This design was run with modified .lib files in place of the original ASAP7 PDK's. Gate delays, capacitances and power were changed (see the excerpt below), so these are not the results of the original ASAP7. The PDK's .lef, .gds and wire RC files are unchanged.

**src/rtl/brightness_pkg.sv**
```systemverilog
// Shared types, default widths and the pixel clamp for the brightness datapath.
// Latency: none (types, constants and a pure combinational function).
// Backpressure: not applicable.
package brightness_pkg;

  localparam int DEF_RAM_ADDR_W = 6;
  localparam int RAM_DATA_W     = 8;
  localparam int PE_DATA_W      = 16;
  localparam int DEF_DEPTH      = 4;

  typedef enum logic [1:0] {
    IDLE     = 2'd0,
    WAIT_VEC = 2'd1,
    WRITE    = 2'd2,
    DONE_ST  = 2'd3
  } writer_state_t;

  typedef struct packed {
    logic                  clamped;
    logic [RAM_DATA_W-1:0] pixel;
  } sat_result_t;

  // Two's complement lane to unsigned pixel: negatives floor at 0, anything
  // with bits set above the pixel width (and sign clear) ceils at all-ones.
  function automatic sat_result_t clamp_pixel(input logic [PE_DATA_W-1:0] x);
    sat_result_t r;
    logic        negative;
    logic        too_big;
    negative  = x[PE_DATA_W-1];
    too_big   = |x[PE_DATA_W-2:RAM_DATA_W];
    r.clamped = negative | too_big;
    if (negative) begin
      r.pixel = '0;
    end else if (too_big) begin
      r.pixel = '1;
    end else begin
      r.pixel = x[RAM_DATA_W-1:0];
    end
    return r;
  endfunction

endpackage

```
**src/rtl/pixel_saturator.sv**
```systemverilog
// Clamps one signed PE result lane to an 8-bit pixel and flags when it clamped.
// Latency: combinational, zero cycles.
// Backpressure: none; output follows input.
module pixel_saturator
  import brightness_pkg::*;
(
  input  logic [PE_DATA_W-1:0]  i_lane,
  output logic [RAM_DATA_W-1:0] o_pixel,
  output logic                  o_clamped
);

  sat_result_t w_res;

  // Pure function of the selected lane.
  always_comb begin
    w_res     = clamp_pixel(i_lane);
    o_pixel   = w_res.pixel;
    o_clamped = w_res.clamped;
  end

endmodule

```
**src/rtl/ram_result_writer.sv**
```systemverilog
// Write-back of PE result vectors: clamp each lane, write one pixel per cycle to RAM.
// Latency: vector accepted on cycle N is written on cycles N+1..N+DEPTH.
// Backpressure: data_ready only in WAIT_VEC; at most one vector per DEPTH+1 cycles.
module ram_result_writer
  import brightness_pkg::*;
#(
  parameter int RAM_ADDR_WIDTH = DEF_RAM_ADDR_W,
  parameter int RAM_DATA_WIDTH = RAM_DATA_W,
  parameter int PE_DATA_WIDTH  = PE_DATA_W,
  parameter int DEPTH          = DEF_DEPTH
) (
  input  logic                             clk,
  input  logic                             reset,
  input  logic                             start,
  input  logic [PE_DATA_WIDTH*DEPTH-1:0]   data_in,
  input  logic                             data_valid,
  output logic                             data_ready,
  output logic [RAM_ADDR_WIDTH-1:0]        ram_address,
  output logic [RAM_DATA_WIDTH-1:0]        ram_wdata,
  output logic                             ram_we,
  output logic [RAM_ADDR_WIDTH:0]          sat_count,
  output logic                             busy,
  output logic                             done
);

  localparam int LW = (DEPTH > 1) ? $clog2(DEPTH) : 1;
  localparam logic [RAM_ADDR_WIDTH-1:0] LAST_BASE = RAM_ADDR_WIDTH'((2**RAM_ADDR_WIDTH) - DEPTH);
  localparam logic [RAM_ADDR_WIDTH-1:0] ADDR_STEP = RAM_ADDR_WIDTH'(DEPTH);
  localparam logic [LW-1:0]             LAST_LANE = LW'(DEPTH - 1);
  localparam logic [RAM_ADDR_WIDTH:0]   SAT_MAX   = '1;

  writer_state_t                    r_state;
  writer_state_t                    w_next;
  logic [RAM_ADDR_WIDTH-1:0]        r_base_addr;
  logic [LW-1:0]                    r_lane_cnt;
  logic [PE_DATA_WIDTH*DEPTH-1:0]   r_buffer;
  logic [RAM_ADDR_WIDTH:0]          r_sat_count;

  logic [PE_DATA_WIDTH-1:0]         w_lane;
  logic [RAM_DATA_WIDTH-1:0]        w_pixel;
  logic                             w_clamped;
  logic                             w_last_lane;
  logic                             w_last_base;

  assign w_lane      = r_buffer[r_lane_cnt*PE_DATA_WIDTH +: PE_DATA_WIDTH];
  assign w_last_lane = (r_lane_cnt == LAST_LANE);
  assign w_last_base = (r_base_addr == LAST_BASE);
  assign sat_count   = r_sat_count;

  pixel_saturator u_sat (
    .i_lane    (w_lane),
    .o_pixel   (w_pixel),
    .o_clamped (w_clamped)
  );

  // Next-state and state-decoded outputs; RAM port is quiet outside WRITE.
  always_comb begin
    w_next      = r_state;
    data_ready  = 1'b0;
    ram_we      = 1'b0;
    ram_address = '0;
    ram_wdata   = '0;
    busy        = (r_state != IDLE);
    done        = 1'b0;
    case (r_state)
      IDLE: begin
        if (start) w_next = WAIT_VEC;
      end
      WAIT_VEC: begin
        data_ready = 1'b1;
        if (data_valid) w_next = WRITE;
      end
      WRITE: begin
        ram_we      = 1'b1;
        ram_address = r_base_addr + RAM_ADDR_WIDTH'(r_lane_cnt);
        ram_wdata   = w_pixel;
        if (w_last_lane) w_next = w_last_base ? DONE_ST : WAIT_VEC;
      end
      DONE_ST: begin
        done   = 1'b1;
        w_next = IDLE;
      end
      default: w_next = IDLE;
    endcase
  end

  // State register.
  always_ff @(posedge clk) begin
    if (reset) r_state <= IDLE;
    else       r_state <= w_next;
  end

  // Frame addressing, lane buffer and saturation counter.
  always_ff @(posedge clk) begin
    if (reset) begin
      r_base_addr <= '0;
      r_lane_cnt  <= '0;
      r_buffer    <= '0;
      r_sat_count <= '0;
    end else begin
      case (r_state)
        IDLE: begin
          if (start) begin
            r_base_addr <= '0;
            r_sat_count <= '0;
          end
        end
        WAIT_VEC: begin
          if (data_valid) begin
            r_buffer   <= data_in;
            r_lane_cnt <= '0;
          end
        end
        WRITE: begin
          r_lane_cnt <= r_lane_cnt + 1'b1;
          if (w_clamped && (r_sat_count != SAT_MAX)) r_sat_count <= r_sat_count + 1'b1;
          // Base stays on the last block at frame end so it never wraps.
          if (w_last_lane && !w_last_base) r_base_addr <= r_base_addr + ADDR_STEP;
        end
        default: ;
      endcase
    end
  end

endmodule
```
**config.mk**
```make
export PLATFORM = asap7
export DESIGN_NAME = ram_result_writer
export DESIGN_NICKNAME = d
export VERILOG_FILES = /design/src/rtl/brightness_pkg.sv /design/src/rtl/pixel_saturator.sv /design/src/rtl/ram_result_writer.sv
export SDC_FILE = /design/constraint.sdc
export NUM_CORES = 1
export LEC_CHECK = 0
export BUFFER_PORTS_ARGS = -buffer_cell BUFx2_ASAP7_75t_R
export CORE_UTILIZATION = 60
export CORNER = WC
export CTS_CLUSTER_SIZE = 8
export DETAILED_ROUTE_END_ITERATION = 8
export GPL_ROUTABILITY_DRIVEN = 0
export GPL_TIMING_DRIVEN = 0
export HOLD_SLACK_MARGIN = 12.0
export PLACE_DENSITY_LB_ADDON = 0.3
export SLEW_MARGIN = 25
export SYNTH_ARGS = -nofsm -noshare
export SYNTH_HDL_FRONTEND = slang
export SYNTH_SLANG_ARGS = --single-unit
export TNS_END_PERCENT = 20
export WC_NLDM_LIB_FILES = /design/modified/asap7sc7p5t_AO_RVT_SS_nldm_211120.lib /design/modified/asap7sc7p5t_INVBUF_RVT_SS_nldm_220122.lib /design/modified/asap7sc7p5t_OA_RVT_SS_nldm_211120.lib /design/modified/asap7sc7p5t_SIMPLE_RVT_SS_nldm_211120.lib /design/modified/asap7sc7p5t_SEQ_RVT_SS_nldm_220123.lib
```
**constraint.sdc**
```tcl
# times in ps, capacitances in fF
create_clock -name clk -period 1172 [get_ports clk]
set_input_delay 0 -clock clk [delete_from_list [all_inputs] [get_ports clk]]
set_output_delay 0 -clock clk [all_outputs]
set_load 1 [all_outputs]
```
**asap7_excerpts/config.mk**
```make
# From asap7/config.mk (excerpt)
# The design's config.mk overrides what is set with ?=.
export DONT_USE_CELLS          = *x1p*_ASAP7* *xp*_ASAP7*
export DONT_USE_CELLS          += SDF* ICG*
export PLACE_DENSITY ?= 0.60
export MIN_ROUTING_LAYER       ?= M2
export MIN_CLK_ROUTING_LAYER   ?= M4
export MAX_ROUTING_LAYER       ?= M7
```
**asap7_excerpts/tech.lef**
```lef
# From asap7/lef/asap7_tech_1x_201209.lef (excerpt)
LAYER M1
  TYPE ROUTING ;
  DIRECTION VERTICAL ;
  PITCH 0.036 ;
  WIDTH 0.018 ;
END M1
LAYER M2
  TYPE ROUTING ;
  DIRECTION HORIZONTAL ;
  WIDTH 0.018 ;
  PITCH 0.045 0.036 ;
END M2
LAYER M3
  TYPE ROUTING ;
  DIRECTION VERTICAL ;
  PITCH 0.036 ;
  WIDTH 0.018 ;
END M3
LAYER M4
  TYPE ROUTING ;
  DIRECTION HORIZONTAL ;
  PITCH 0.048 ;
  WIDTH 0.024 ;
END M4
LAYER M5
  TYPE ROUTING ;
  DIRECTION VERTICAL ;
  PITCH 0.048 ;
  WIDTH 0.024 ;
END M5
LAYER M6
  TYPE ROUTING ;
  DIRECTION HORIZONTAL ;
  PITCH 0.064 ;
  WIDTH 0.032 ;
END M6
LAYER M7
  TYPE ROUTING ;
  DIRECTION VERTICAL ;
  PITCH 0.064 ;
  WIDTH 0.032 ;
  TYPE ROUTING ;
  DIRECTION VERTICAL ;
END M7
# From asap7/lef/asap7sc7p5t_28_R_1x_220121a.lef (excerpt)
SITE asap7sc7p5t
  CLASS CORE ;
  SIZE 0.054 BY 0.270 ;
END asap7sc7p5t
```
**asap7_excerpts/setRC.tcl**
```tcl
# From asap7/setRC.tcl (excerpt)
# Resistance in kohm and capacitance in fF, per um of wire. Final timing uses extracted values instead.
set_layer_rc -layer M2 -resistance 4.62311E-02 -capacitance 1.84542E-01
set_layer_rc -layer M3 -resistance 3.63251E-02 -capacitance 1.53955E-01
set_layer_rc -layer M4 -resistance 2.03083E-02 -capacitance 1.89434E-01
set_layer_rc -layer M5 -resistance 1.93005E-02 -capacitance 1.71593E-01
set_layer_rc -layer M6 -resistance 1.18619E-02 -capacitance 1.76146E-01
set_layer_rc -layer M7 -resistance 1.25311E-02 -capacitance 1.47030E-01
set_wire_rc -signal -resistance 3.23151E-02 -capacitance 1.73323E-01
set_wire_rc -clock -resistance 5.13971E-02 -capacitance 1.44549E-01
```
**asap7_excerpts/modified/cells.lib**
```liberty
/* modified .lib: these are not the original PDK's values */
/* An excerpt, not the whole library; the values are the modified ones that the flow read. Cells:
   for some kinds of gate, the type with the most instances after synthesis of run 1. It also covers
   part of the worst setup path after layout of run 1. Some of that path's arcs have their delay
   table, with only the index points near the path's slews and loads. Of an arc's conditions, only
   those that set its delay on the path are kept. The other tables are samples, cut to their first
   index points. All files have the units and conditions of the first. Other cells, attributes and
   tables are omitted. */
/* /design/modified/asap7sc7p5t_AO_RVT_SS_nldm_211120.lib (modified) */
library (asap7sc7p5t_AO_RVT_SS_nldm_211120) {
  delay_model : table_lookup;
  capacitive_load_unit (1,ff);
  leakage_power_unit : "1pW";
  time_unit : "1ps";
  voltage_unit : "1V";
  input_threshold_pct_fall : 50;
  input_threshold_pct_rise : 50;
  nom_voltage : 0.63;
  output_threshold_pct_fall : 50;
  output_threshold_pct_rise : 50;
  slew_lower_threshold_pct_fall : 10;
  slew_lower_threshold_pct_rise : 10;
  slew_upper_threshold_pct_fall : 90;
  slew_upper_threshold_pct_rise : 90;
  lu_table_template (delay_template_7x7_x1) {
    variable_1 : input_net_transition;
    variable_2 : total_output_net_capacitance;
  }
  cell (AOI211x1_ASAP7_75t_R) {
    area : 0.17496;
    pin (Y) {
      direction : output;
      function : "(!A1 * !B * !C) + (!A2 * !B * !C)";
      timing () {
        related_pin : "A2";
        timing_sense : negative_unate;
        timing_type : combinational;
        cell_fall (delay_template_7x7_x1) {
          index_1 ("10, 20, 40");
          index_2 ("5.76, 11.52, 23.04");
          values ( \
            "72.829, 127.668, 237.115", \
            "76.493, 131.258, 240.625", \
            "83.7653, 138.51, 247.804" \
          );
        }
      }
    }
    pin (A1) {
      direction : input;
      capacitance : 0.737909;
    }
    pin (A2) {
      direction : input;
      capacitance : 0.817576;
    }
    pin (B) {
      direction : input;
      capacitance : 0.795513;
    }
    pin (C) {
      direction : input;
      capacitance : 0.877277;
    }
  }
  cell (AOI21x1_ASAP7_75t_R) {
    area : 0.11664;
    leakage_power () {
      value : 2912.12;
    }
    pin (Y) {
      direction : output;
      function : "(!A1 * !B) + (!A2 * !B)";
    }
    pin (A1) {
      direction : input;
      capacitance : 0.998566;
    }
    pin (A2) {
      direction : input;
      capacitance : 0.858791;
    }
    pin (B) {
      direction : input;
      capacitance : 1.03436;
    }
  }
}
/* /design/modified/asap7sc7p5t_INVBUF_RVT_SS_nldm_220122.lib (modified) */
library (asap7sc7p5t_INVBUF_RVT_SS_nldm_211120) {
  lu_table_template (delay_template_7x7_x1) {
    variable_1 : input_net_transition;
    variable_2 : total_output_net_capacitance;
  }
  power_lut_template (power_template_7x7_x1) {
    variable_1 : input_transition_time;
    variable_2 : total_output_net_capacitance;
  }
  cell (BUFx2_ASAP7_75t_R) {
    area : 0.0729;
    leakage_power () {
      value : 1942.48;
    }
    pin (Y) {
      direction : output;
      function : "A";
      internal_power () {
        related_pin : "A";
        rise_power (power_template_7x7_x1) {
          index_1 ("5, 10");
          index_2 ("1.44, 2.88");
          values ( \
            "0.123241, 0.128854", \
            "0.121537, 0.126962" \
          );
        }
      }
    }
    pin (A) {
      direction : input;
      capacitance : 0.4052;
    }
  }
  cell (BUFx3_ASAP7_75t_R) {
    area : 0.08748;
    pin (Y) {
      direction : output;
      function : "A";
      timing () {
        related_pin : "A";
        timing_sense : positive_unate;
        timing_type : combinational;
        cell_rise (delay_template_7x7_x1) {
          index_1 ("20, 40");
          index_2 ("1.44, 2.88");
          values ( \
            "28.5003, 32.421", \
            "35.541, 39.5069" \
          );
        }
      }
    }
    pin (A) {
      direction : input;
      capacitance : 0.470166;
    }
  }
  cell (INVx1_ASAP7_75t_R) {
    area : 0.04374;
    leakage_power () {
      value : 707.158;
    }
    pin (Y) {
      direction : output;
      function : "!A";
      timing () {
        related_pin : "A";
        timing_sense : negative_unate;
        timing_type : combinational;
        cell_fall (delay_template_7x7_x1) {
          index_1 ("40, 80, 160");
          index_2 ("5.76, 11.52, 23.04");
          values ( \
            "37.1567, 59.6389, 104.492", \
            "49.6886, 72.3805, 116.847", \
            "68.5845, 97.034, 142.605" \
          );
        }
      }
    }
    pin (A) {
      direction : input;
      capacitance : 0.54404;
    }
  }
}
/* /design/modified/asap7sc7p5t_OA_RVT_SS_nldm_211120.lib (modified) */
library (asap7sc7p5t_OA_RVT_SS_nldm_211120) {
  lu_table_template (delay_template_7x7_x1) {
    variable_1 : input_net_transition;
    variable_2 : total_output_net_capacitance;
  }
  power_lut_template (power_template_7x7_x1) {
    variable_1 : input_transition_time;
    variable_2 : total_output_net_capacitance;
  }
  cell (OA211x2_ASAP7_75t_R) {
    area : 0.11664;
    leakage_power () {
      value : 2401.85;
    }
    pin (Y) {
      direction : output;
      function : "(A1 * B * C) + (A2 * B * C)";
      internal_power () {
        related_pin : "C";
        when : "(!A1 * A2 * B)";
        rise_power (power_template_7x7_x1) {
          index_1 ("5, 10");
          index_2 ("1.44, 2.88");
          values ( \
            "0.15574, 0.159822", \
            "0.155008, 0.159101" \
          );
        }
      }
    }
    pin (A1) {
      direction : input;
      capacitance : 0.402741;
    }
    pin (A2) {
      direction : input;
      capacitance : 0.428449;
    }
    pin (B) {
      direction : input;
      capacitance : 0.324798;
    }
    pin (C) {
      direction : input;
      capacitance : 0.333889;
    }
  }
  cell (OAI21x1_ASAP7_75t_R) {
    area : 0.11664;
    pin (Y) {
      direction : output;
      function : "(!A1 * !A2) + (!B)";
      timing () {
        related_pin : "B";
        timing_sense : negative_unate;
        timing_type : combinational;
        when : "(!A1 * A2)";
        cell_rise (delay_template_7x7_x1) {
          index_1 ("40, 80, 160");
          index_2 ("5.76, 11.52");
          values ( \
            "33.6329, 50.3072", \
            "45.599, 63.849", \
            "61.3906, 86.6819" \
          );
        }
      }
    }
    pin (A1) {
      direction : input;
      capacitance : 0.915134;
    }
    pin (A2) {
      direction : input;
      capacitance : 0.778187;
    }
    pin (B) {
      direction : input;
      capacitance : 1.03913;
    }
  }
}
/* /design/modified/asap7sc7p5t_SIMPLE_RVT_SS_nldm_211120.lib (modified) */
library (asap7sc7p5t_SIMPLE_RVT_SS_nldm_211120) {
  lu_table_template (delay_template_7x7_x1) {
    variable_1 : input_net_transition;
    variable_2 : total_output_net_capacitance;
  }
  cell (AND2x2_ASAP7_75t_R) {
    area : 0.08748;
    leakage_power () {
      value : 3771.63;
    }
    pin (Y) {
      direction : output;
      function : "(A * B)";
    }
    pin (A) {
      direction : input;
      capacitance : 0.407221;
    }
    pin (B) {
      direction : input;
      capacitance : 0.446253;
    }
  }
  cell (AND3x1_ASAP7_75t_R) {
    area : 0.08748;
    pin (Y) {
      direction : output;
      function : "(A * B * C)";
      timing () {
        related_pin : "A";
        timing_sense : positive_unate;
        timing_type : combinational;
        cell_rise (delay_template_7x7_x1) {
          index_1 ("80, 160");
          index_2 ("1.44, 2.88");
          values ( \
            "66.428, 78.6319", \
            "81.6336, 94.0763" \
          );
        }
      }
    }
    pin (A) {
      direction : input;
      capacitance : 0.499288;
    }
    pin (B) {
      direction : input;
      capacitance : 0.465131;
    }
    pin (C) {
      direction : input;
      capacitance : 0.464412;
    }
  }
  cell (NAND2x1_ASAP7_75t_R) {
    area : 0.08748;
    leakage_power () {
      value : 1264.68;
    }
    pin (Y) {
      direction : output;
      function : "(!A) + (!B)";
      timing () {
        related_pin : "A";
        timing_sense : negative_unate;
        timing_type : combinational;
        cell_rise (delay_template_7x7_x1) {
          index_1 ("5, 10, 20");
          index_2 ("0.72, 1.44");
          values ( \
            "13.8885, 18.2924", \
            "15.414, 19.8557", \
            "18.6964, 23.1111" \
          );
        }
      }
    }
    pin (A) {
      direction : input;
      capacitance : 0.684425;
    }
    pin (B) {
      direction : input;
      capacitance : 0.684089;
    }
  }
  cell (NOR2x1_ASAP7_75t_R) {
    area : 0.08748;
    leakage_power () {
      value : 2596.86;
    }
    pin (Y) {
      direction : output;
      function : "(!A * !B)";
      timing () {
        related_pin : "A";
        timing_sense : negative_unate;
        timing_type : combinational;
        cell_rise (delay_template_7x7_x1) {
          index_1 ("5, 10");
          index_2 ("0.72, 1.44");
          values ( \
            "9.76129, 13.0164", \
            "10.9038, 14.183" \
          );
        }
      }
    }
    pin (A) {
      direction : input;
      capacitance : 0.742762;
    }
    pin (B) {
      direction : input;
      capacitance : 0.754967;
    }
  }
  cell (OR3x1_ASAP7_75t_R) {
    area : 0.08748;
    leakage_power () {
      value : 2427.51;
    }
    pin (Y) {
      direction : output;
      function : "(A) + (B) + (C)";
      timing () {
        related_pin : "A";
        timing_sense : positive_unate;
        timing_type : combinational;
        cell_rise (delay_template_7x7_x1) {
          index_1 ("5, 10");
          index_2 ("0.72, 1.44, 2.88");
          values ( \
            "14.6306, 18.3371, 25.4394", \
            "15.957, 19.6816, 26.8174" \
          );
        }
      }
    }
    pin (A) {
      direction : input;
      capacitance : 0.395409;
    }
    pin (B) {
      direction : input;
      capacitance : 0.36785;
    }
    pin (C) {
      direction : input;
      capacitance : 0.368225;
    }
  }
}
/* /design/modified/asap7sc7p5t_SEQ_RVT_SS_nldm_220123.lib (modified) */
library (asap7sc7p5t_SEQ_RVT_SS_nldm_220123) {
  lu_table_template (delay_template_7x7) {
    variable_1 : input_net_transition;
    variable_2 : total_output_net_capacitance;
  }
  power_lut_template (passive_power_template_7x1) {
    variable_1 : input_transition_time;
  }
  cell (DFFHQNx1_ASAP7_75t_R) {
    area : 0.2916;
    leakage_power () {
      value : 3651.96;
    }
    pin (QN) {
      direction : output;
      function : "IQN";
      timing () {
        related_pin : "CLK";
        timing_sense : non_unate;
        timing_type : rising_edge;
        cell_rise (delay_template_7x7) {
          index_1 ("20, 40, 80");
          index_2 ("2.88, 5.76");
          values ( \
            "103.978, 127.205", \
            "111.455, 134.679", \
            "122.855, 146.08" \
          );
        }
      }
    }
    pin (CLK) {
      direction : input;
      capacitance : 0.464504;
      internal_power () {
        when : "(!D * !QN)";
        fall_power (passive_power_template_7x1) {
          index_1 ("5, 10, 20");
          values ( \
            "0.591206, 0.588451, 0.583084" \
          );
        }
      }
    }
    pin (D) {
      direction : input;
      capacitance : 0.545715;
    }
    ff (IQN,IQNN) {
      clocked_on : "CLK";
      next_state : "!D";
    }
  }
}
```
The following results are with the modified .lib, not the original.
======== Use of the excerpt's cells after synthesis of run 1 ========
instances and area
  library cell                   count  area (um^2)
  BUFx2                          100    7.290
  OA211x2                        80     9.331
  DFFHQNx1                       79     23.036
  NAND2x1                        78     6.823
  INVx1                          26     1.137
  AND2x2                         14     1.225
  AOI21x1                        13     1.516
  NOR2x1                         13     1.137
  AND3x1                         9      0.787
  OR3x1                          5      0.437
  OAI21x1                        3      0.350
  BUFx3                          3      0.262
  AOI211x1                       1      0.175
  types not in the excerpt (15)  56     6.167
  all cells                      480    59.676

======== Slew, load and delay along the final worst setup path of run 1 ========
Extracted parasitics: loads include the wires, and delays are computed at the effective capacitance, not at the whole load.
start of the path
  path type ............................... reg-to-reg
  launch clock arrival .................... 99.1 ps
arcs
  library cell  pins       edge in and out  input wire delay (ps)  slew at the input (ps)  fanout  load capacitance (fF)  cell delay (ps)  output arrival (ps)
  DFFHQNx1      CLK to QN  rise to rise     0.0                    57.6                    6       5.65                   138.4            237.5
  INVx1         A to Y     rise to fall     1.0                    108.3                   7       6.07                   57.4             295.9
  AOI21x1       A2 to Y    fall to rise     0.7                    68.0                    1       0.91                   30.9             327.4
  AOI211x1      A2 to Y    rise to fall     0.1                    36.8                    9       6.19                   86.3             413.8
  OAI21x1       B to Y     fall to rise     0.2                    149.1                   8       7.09                   64.2             478.2
  AND3x1        A to Y     rise to rise     1.4                    101.6                   4       2.50                   79.5             559.1
  AO32x1        B2 to Y    rise to rise     0.3                    54.3                    1       0.60                   47.2             606.6
  BUFx3         A to Y     rise to rise     0.0                    22.1                    1       0.58                   26.9             633.5
at the end point
  arrival ................................. 633.5 ps
  data required time ...................... 1252.9 ps
  slack ................................... 619.3 ps

The following results are with the modified .lib, not the original.
==> impl_metrics.yaml, run 1 <==
run_status:
  outcome: "finished, final reports clean"
cts:
  cts_htree_levels: 3
  clockBufferDepth: 2
  worst_setup_hold_path_clk_slew_ps: 60
  postCtsHoldBufs: 133
  cts_setup_buffers: 0
  tritoncts_buffer_count: 9
  cts_tree: "done"
  post_cts_resize_count: 0
  cts_sinks: 79
  clk-insertion-delay-late_ps: 102
  ctsRootBufferMaster: "BUFx2_ASAP7_75t_R"
worst_setup_path:
  worstReg2RegEnd: "sat_count[3]"
  reg2reg_depth: 7
  cp-start-kind: "flip-flop"
  worstSetupPathType: "flip-flop to flip-flop"
  regToRegSetupSlack_ps: 619
  crit_arrival_ps: 634
  critical_path.endpoint_type: "flip-flop"
  required_ps: 1253
  r2r_path_start: "r_lane_cnt[0]"
  critical_path_peak_fanout: 9
placed_design:
  hpwl_um: 944
  placedCellCount: 643
  placement.io_buffers: 91
grt:
  grt_use_total_pct: 12.3
  wire_length_of_the_first_global_routing_pass_mm: 2.35
  grt_pass1_vias: 5143
  largest_net_degree_at_the_start_of_global_routing: 12
  globalRoute.totalOverflow: 0
routing:
  avgViaCountPerCell: 6.68
  initialDrtViolationCount: 175
  m4WireLength_um: 164
  wl_m2_um: 527
  drt_pre_antenna_iters: 6
  detailroute.wirelength.m3_um: 906
  ant_nets: 0
  totalWireLength_mm: 1.67
  route.vias.total: 5708
  remaining_drc_errors: 0
  route.detailed.wl_per_inst_um: 1.95
logic_synthesis:
  ys_top_cells_by_area: "DFFHQNx1_ASAP7_75t_R 39%, OA211x2_ASAP7_75t_R 16%, BUFx2_ASAP7_75t_R 12%"
  synth.yosys.warnings: 1
  fraction_of_registers_with_async_set_reset_pct: 0
  synth.most_common_cell: "BUFx2_ASAP7_75t_R"
  syn-cell-area_um2: 59.7
  synth_top_area_cell: "DFFHQNx1_ASAP7_75t_R"
  synth_fp_nets: 548
  synth_top_flop_cell: "DFFHQNx1_ASAP7_75t_R"
  ff_latch_count_synth: 79
  yosysUniqueCellTypes: 28
  synth_commonest_cells: "100 x BUFx2_ASAP7_75t_R, 80 x OA211x2_ASAP7_75t_R, 79 x DFFHQNx1_ASAP7_75t_R"
  postSynthCellCount: 480
  syn-mean-instance-area_um2: 0.124
  synth-seq-area-share_pct: 38.6
  yosysTopAreaCellShare_pct: 38.6
die:
  start_util_pct: 61.8
  dieWidth_um: 12.0
  die_area_um2: 143
  fp.coreArea_um2: 96.6
  vertical_die_dimension_um: 12.0
  number_of_placed_i_o_pins: 93
  placement_rows: 36
finish:
  area_growth_syn_to_layout_pct: 41.0
  fin_cells: 855
  layout-drive-gt1-share_pct: 66.2
  design.final.nets: 847
  antenna_diode_instance_count: 0
  layout_utilization_pct: 87.2
timing:
  layout_worst_path_cycle_share_pct: 47.2
  finalSetupViolCount: 0
  total_count_of_hold_check_failures_in_the_final_report: 0
  final_period_minus_worst_setup_slack_ps: 553
  finalClockSkew_ps: 9.80
  worst_hold_slack_ps: 17.0
  drv_slew: 0
  tns_ps: 0
  worstMarginPinSlew_ps: 163
  fmaxAchievable_ghz: 1.81
  timing.max_slew.rel_slack_pct: 49.1
  unrepaired_setup_endpoints_after_global_routing: "no"
hold_path:
  timing.hold.worst_path_depth: 6
  hold_path_startpoint: "reset"
  min-delay-path-class: "primary input to flip-flop"
  whs_endpoint: "r_base_addr[5]"
power_and_ir_drop:
  leakage_nw: 1330
  cellPowerDensity_nw_per_um2: 2030
  vdd_ir_drop_max_v: 0.000867
job:
  max-cap-violations: 0
[cell families after synthesis]
group                  synth area share, %
flip-flops                            38.6
buffers and inverters                 15.1
AO/OA/AOI/OAI                         25.3
AND/OR/NAND/NOR                       21.0
[layout by cell type (no fill, tap or decap), drive strengths merged]
master	instances
AO32	5
OR3	5
OA221	1
NOR2	13
AOI211	1
AOI21	13
OR5	1
OAI22	1
AO21	13
OA21	12
BUF	407
AND4	6
AND3	9
AND5	4
NAND2	79
OA211	80
OAI21	3
NAND3	2
AO22	2
DFFHQN	79
OR4	3
AND2	14
OR2	2
INV	27
AO221	1
[flip-flops by register name, indices dropped and copies added, names as in the netlist]
signal and flops:
sat_count 7, r_base_addr 4, r_state 2, r_lane_cnt 2, r_buffer 64
[per-layer routing]
metal	track usage, %	up-vias
M3	26.4	459
M7	0	-
M5	4.83	2
M2	25.9	2975
M1	-	2188
M4	2.59	84
M6	0	0
[critical path, stage by stage (launching register included)]
cell and delay (ps):
DFFHQNx1_ASAP7_75t_R 138, INVx1_ASAP7_75t_R 57, AOI21x1_ASAP7_75t_R 31, AOI211x1_ASAP7_75t_R 86
OAI21x1_ASAP7_75t_R 64, AND3x1_ASAP7_75t_R 79, AO32x1_ASAP7_75t_R 47, BUFx3_ASAP7_75t_R 27
[cell type report]
type / count / area, um^2
multi-input combinational: 270 / 27.7
sequential: 79 / 23.0
timing repair buffer: 288 / 21.0
fill: 366 / 12.4
buffer: 105 / 7.84
tap: 72 / 2.10
clock buffer: 14 / 1.33
inverter: 26 / 1.14
clock inverter: 1 / 0.0729
[power breakdown]
part | switching (mW) | internal (mW) | total (mW)
Clock | 0.0205 | 0.0137 | 0.0343
Combinational | 0.0164 | 0.0254 | 0.0429
Sequential | 0.00285 | 0.0905 | 0.0936
Total | 0.0398 | 0.130 | 0.171
[worst max-delay path by stage]
stage	to	slack [ps]	cells past startpoint	start
floorplan	sat_count[2]	706	7	r_lane_cnt[0]
global placement	sat_count[4]	651	7	r_lane_cnt[0]
detailed placement	sat_count[3]	639	7	r_lane_cnt[0]
CTS	sat_count[3]	632	7	r_lane_cnt[0]
global route	sat_count[4]	604	7	r_lane_cnt[0]
finish	sat_count[3]	619	7	r_lane_cnt[0]
[per-stage QoR]
stage	setup slack (ps)	power [mW]	cell area, um^2
6_report	619	0.171	84.2
5_1_grt	604	0.174	84.2
4_1_cts	632	0.166	79.5
3_5_place_dp	639	0.130	68.4
3_3_place_gp	651	0.130	68.4
2_1_floorplan	706	0.123	59.7
Power figures use the tool's default switching activity.
==> inputs of run 2 (changes only) <==
--- a/config.mk
+++ b/config.mk
@@ -6,7 +6,7 @@
 export NUM_CORES = 1
 export LEC_CHECK = 0
 export BUFFER_PORTS_ARGS = -buffer_cell BUFx2_ASAP7_75t_R
-export CORE_UTILIZATION = 60
+export CORE_UTILIZATION = 51
 export CORNER = WC
 export CTS_CLUSTER_SIZE = 8
 export DETAILED_ROUTE_END_ITERATION = 8
==> constraint.sdc (replaced) <==
# times in ps, capacitances in fF
create_clock -name clk -period 480 [get_ports clk]
set_input_delay 0 -clock clk [delete_from_list [all_inputs] [get_ports clk]]
set_output_delay 0 -clock clk [all_outputs]
set_load 1 [all_outputs]
The following results are with the modified .lib, not the original.
==> run 2 against run 1 <==
Net effect:
- sequential power up 140%
- count of clock-buffer cells in the layout down 1
- die area up 15%
- sequential share of layout area up 0.86 points
- global-route usage down 1.7 points
- maximum frequency up 19%
- core utilization down 15 points
- critical endpoint is now r_buffer[54]
- largest power group unchanged
==> impl_metrics.yaml, run 2 (synthesis gave the netlist of run 1 again) <==
run_status:
  outcome: "finished, final reports clean"
die:
  dieWidth_um: 12.8
  placement_rows: 39
  number_of_placed_i_o_pins: 93
  die_area_um2: 164
  fp.coreArea_um2: 113
  vertical_die_dimension_um: 12.8
  start_util_pct: 52.7
timing:
  layout_worst_path_cycle_share_pct: 96.9
  total_count_of_hold_check_failures_in_the_final_report: 0
  unrepaired_setup_endpoints_after_global_routing: "no"
  timing.max_slew.rel_slack_pct: 73.9
  worstMarginPinSlew_ps: 83.5
  finalClockSkew_ps: 5.55
  drv_slew: 0
  worst_hold_slack_ps: 13.7
  fmaxAchievable_ghz: 2.15
  final_period_minus_worst_setup_slack_ps: 465
  finalSetupViolCount: 0
finish:
  largest-register: "r_buffer"
  flip_flop_count_of_the_largest_register_after_layout: 64
  area_growth_syn_to_layout_pct: 36.7
  fin_cells: 809
  layout_utilization_pct: 72.1
  design.final.nets: 794
  antenna_diode_instance_count: 0
  layout-drive-gt1-share_pct: 64.0
  layout_common_cells: "323 x BUFx2_ASAP7_75t_R, 80 x OA211x2_ASAP7_75t_R, 79 x DFFHQNx1_ASAP7_75t_R, 78 x NAND2x1_ASAP7_75t_R, 25 x INVx1_ASAP7_75t_R"
  final_common_cell: "BUFx2_ASAP7_75t_R"
placed_design:
  placement.io_buffers: 91
  placedCellCount: 649
  hpwl_um: 958
job:
  max-cap-violations: 0
routing:
  avgViaCountPerCell: 6.35
  wl_m2_um: 515
  route.vias.total: 5138
  route.detailed.wl_per_inst_um: 1.70
  m4WireLength_um: 128
  ant_nets: 0
  remaining_drc_errors: 0
  detailroute.wirelength.m3_um: 679
  drt_pre_antenna_iters: 4
  totalWireLength_mm: 1.38
  initialDrtViolationCount: 94
cts:
  cts_htree_levels: 3
  ctsRootBufferMaster: "BUFx4_ASAP7_75t_R"
  clockBufferDepth: 2
  tritoncts_buffer_count: 9
  worst_setup_hold_path_clk_slew_ps: 38
  cts_sinks: 79
  cts_tree: "done"
  clk-insertion-delay-late_ps: 96
power_and_ir_drop:
  total_power_draw_mw: 0.430
  cellPowerDensity_nw_per_um2: 5260
  vdd_ir_drop_max_v: 0.00346
  leakage_nw: 1310
worst_setup_path:
  required_ps: 556
  critical_path_peak_fanout: 10
  worstSetupPathType: "flip-flop to flip-flop"
  critical_path.endpoint_type: "flip-flop"
  cp-start-kind: "flip-flop"
  crit_arrival_ps: 541
grt:
  largest_net_degree_at_the_start_of_global_routing: 13
  grt_pass1_vias: 4994
  wire_length_of_the_first_global_routing_pass_mm: 2.27
  grt_use_total_pct: 10.6
  globalRoute.totalOverflow: 0
hold_path:
  min-delay-path-class: "primary input to flip-flop"
## run 2: cell count changes in the layout (fill, tap and decap cells not counted)
cell                delta
INVx3_ASAP7_75t_R      +3
INVx1_ASAP7_75t_R      -1
BUFx3_ASAP7_75t_R      +7
BUFx24_ASAP7_75t_R     +1
AND3x2_ASAP7_75t_R     +1
BUFx5_ASAP7_75t_R      -2
BUFx4_ASAP7_75t_R      +9
AND3x1_ASAP7_75t_R     -1
BUFx6f_ASAP7_75t_R     +5
BUFx2_ASAP7_75t_R     -74
## run 2: area by class of cell
| cell class | count | area (um^2) |
|---|---|---|
| Inverter | 26 | 1.17 |
| Sequential cell | 79 | 23.0 |
| Tap cell | 78 | 2.27 |
| Clock inverter | 3 | 0.219 |
| Clock buffer | 13 | 1.79 |
| Multi-Input combinational cell | 270 | 27.7 |
| Timing Repair Buffer | 235 | 17.5 |
| Fill cell | 580 | 31.6 |
| Buffer | 105 | 7.98 |
## run 2: path summary, 6_finish.rpt
| check | cells past startpoint | slack [ps] | startpoint | to |
|---|---|---|---|---|
| min | 7 | 14 | start | sat_count[6] |
| max reg2reg | 9 | 15 | r_state[1] | r_buffer[54] |
| min reg2reg | 1 | 88 | sat_count[6] | sat_count[6] |
| max | 9 | 15 | r_state[1] | r_buffer[54] |
## run 2: what timing repair did
item	CTS	global route
hold endpoints to repair	73	1
hold buffers	135	2
pin swaps	1	0
endpoints found under the setup margin	44	61
resized for setup	5	5
setup buffers	6	1
## run 2: routing by layer
metal	GRT usage (%)	up-vias	part of all wire [%]
M1	-	2083	-
M2	22.9	2681	37
M3	21.8	311	49
M4	3.47	63	9.3
M5	3.26	0	3.9
M6	0	0	0
M7	0	-	0
## run 2: metrics by stage
step / worst slack (ps) / setup TNS, ps / area (um^2)
after CTS: 3.55 / 0 / 81.3
after global placement: -51.5 / -245 / 68.6
after global routing: 0.265 / 0 / 81.6
after floorplan: 14.4 / 0 / 59.7
final: 15.0 / 0 / 81.6
after detailed placement: -52.7 / -287 / 68.6
## run 2: report_power, final
part | switching [mW] | internal, mW
Clock | 0.0522 | 0.0540
Sequential | 0.00626 | 0.221
Combinational | 0.0362 | 0.0584
## run 2: critical path, cell delays in order, from the launching register on
cell	delay [ps]
DFFHQNx1_ASAP7_75t_R	102
INVx1_ASAP7_75t_R	23
BUFx2_ASAP7_75t_R	52
OR3x1_ASAP7_75t_R	37
BUFx2_ASAP7_75t_R	39
BUFx2_ASAP7_75t_R	52
BUFx3_ASAP7_75t_R	54
NAND2x1_ASAP7_75t_R	22
OA211x2_ASAP7_75t_R	36
BUFx2_ASAP7_75t_R	26
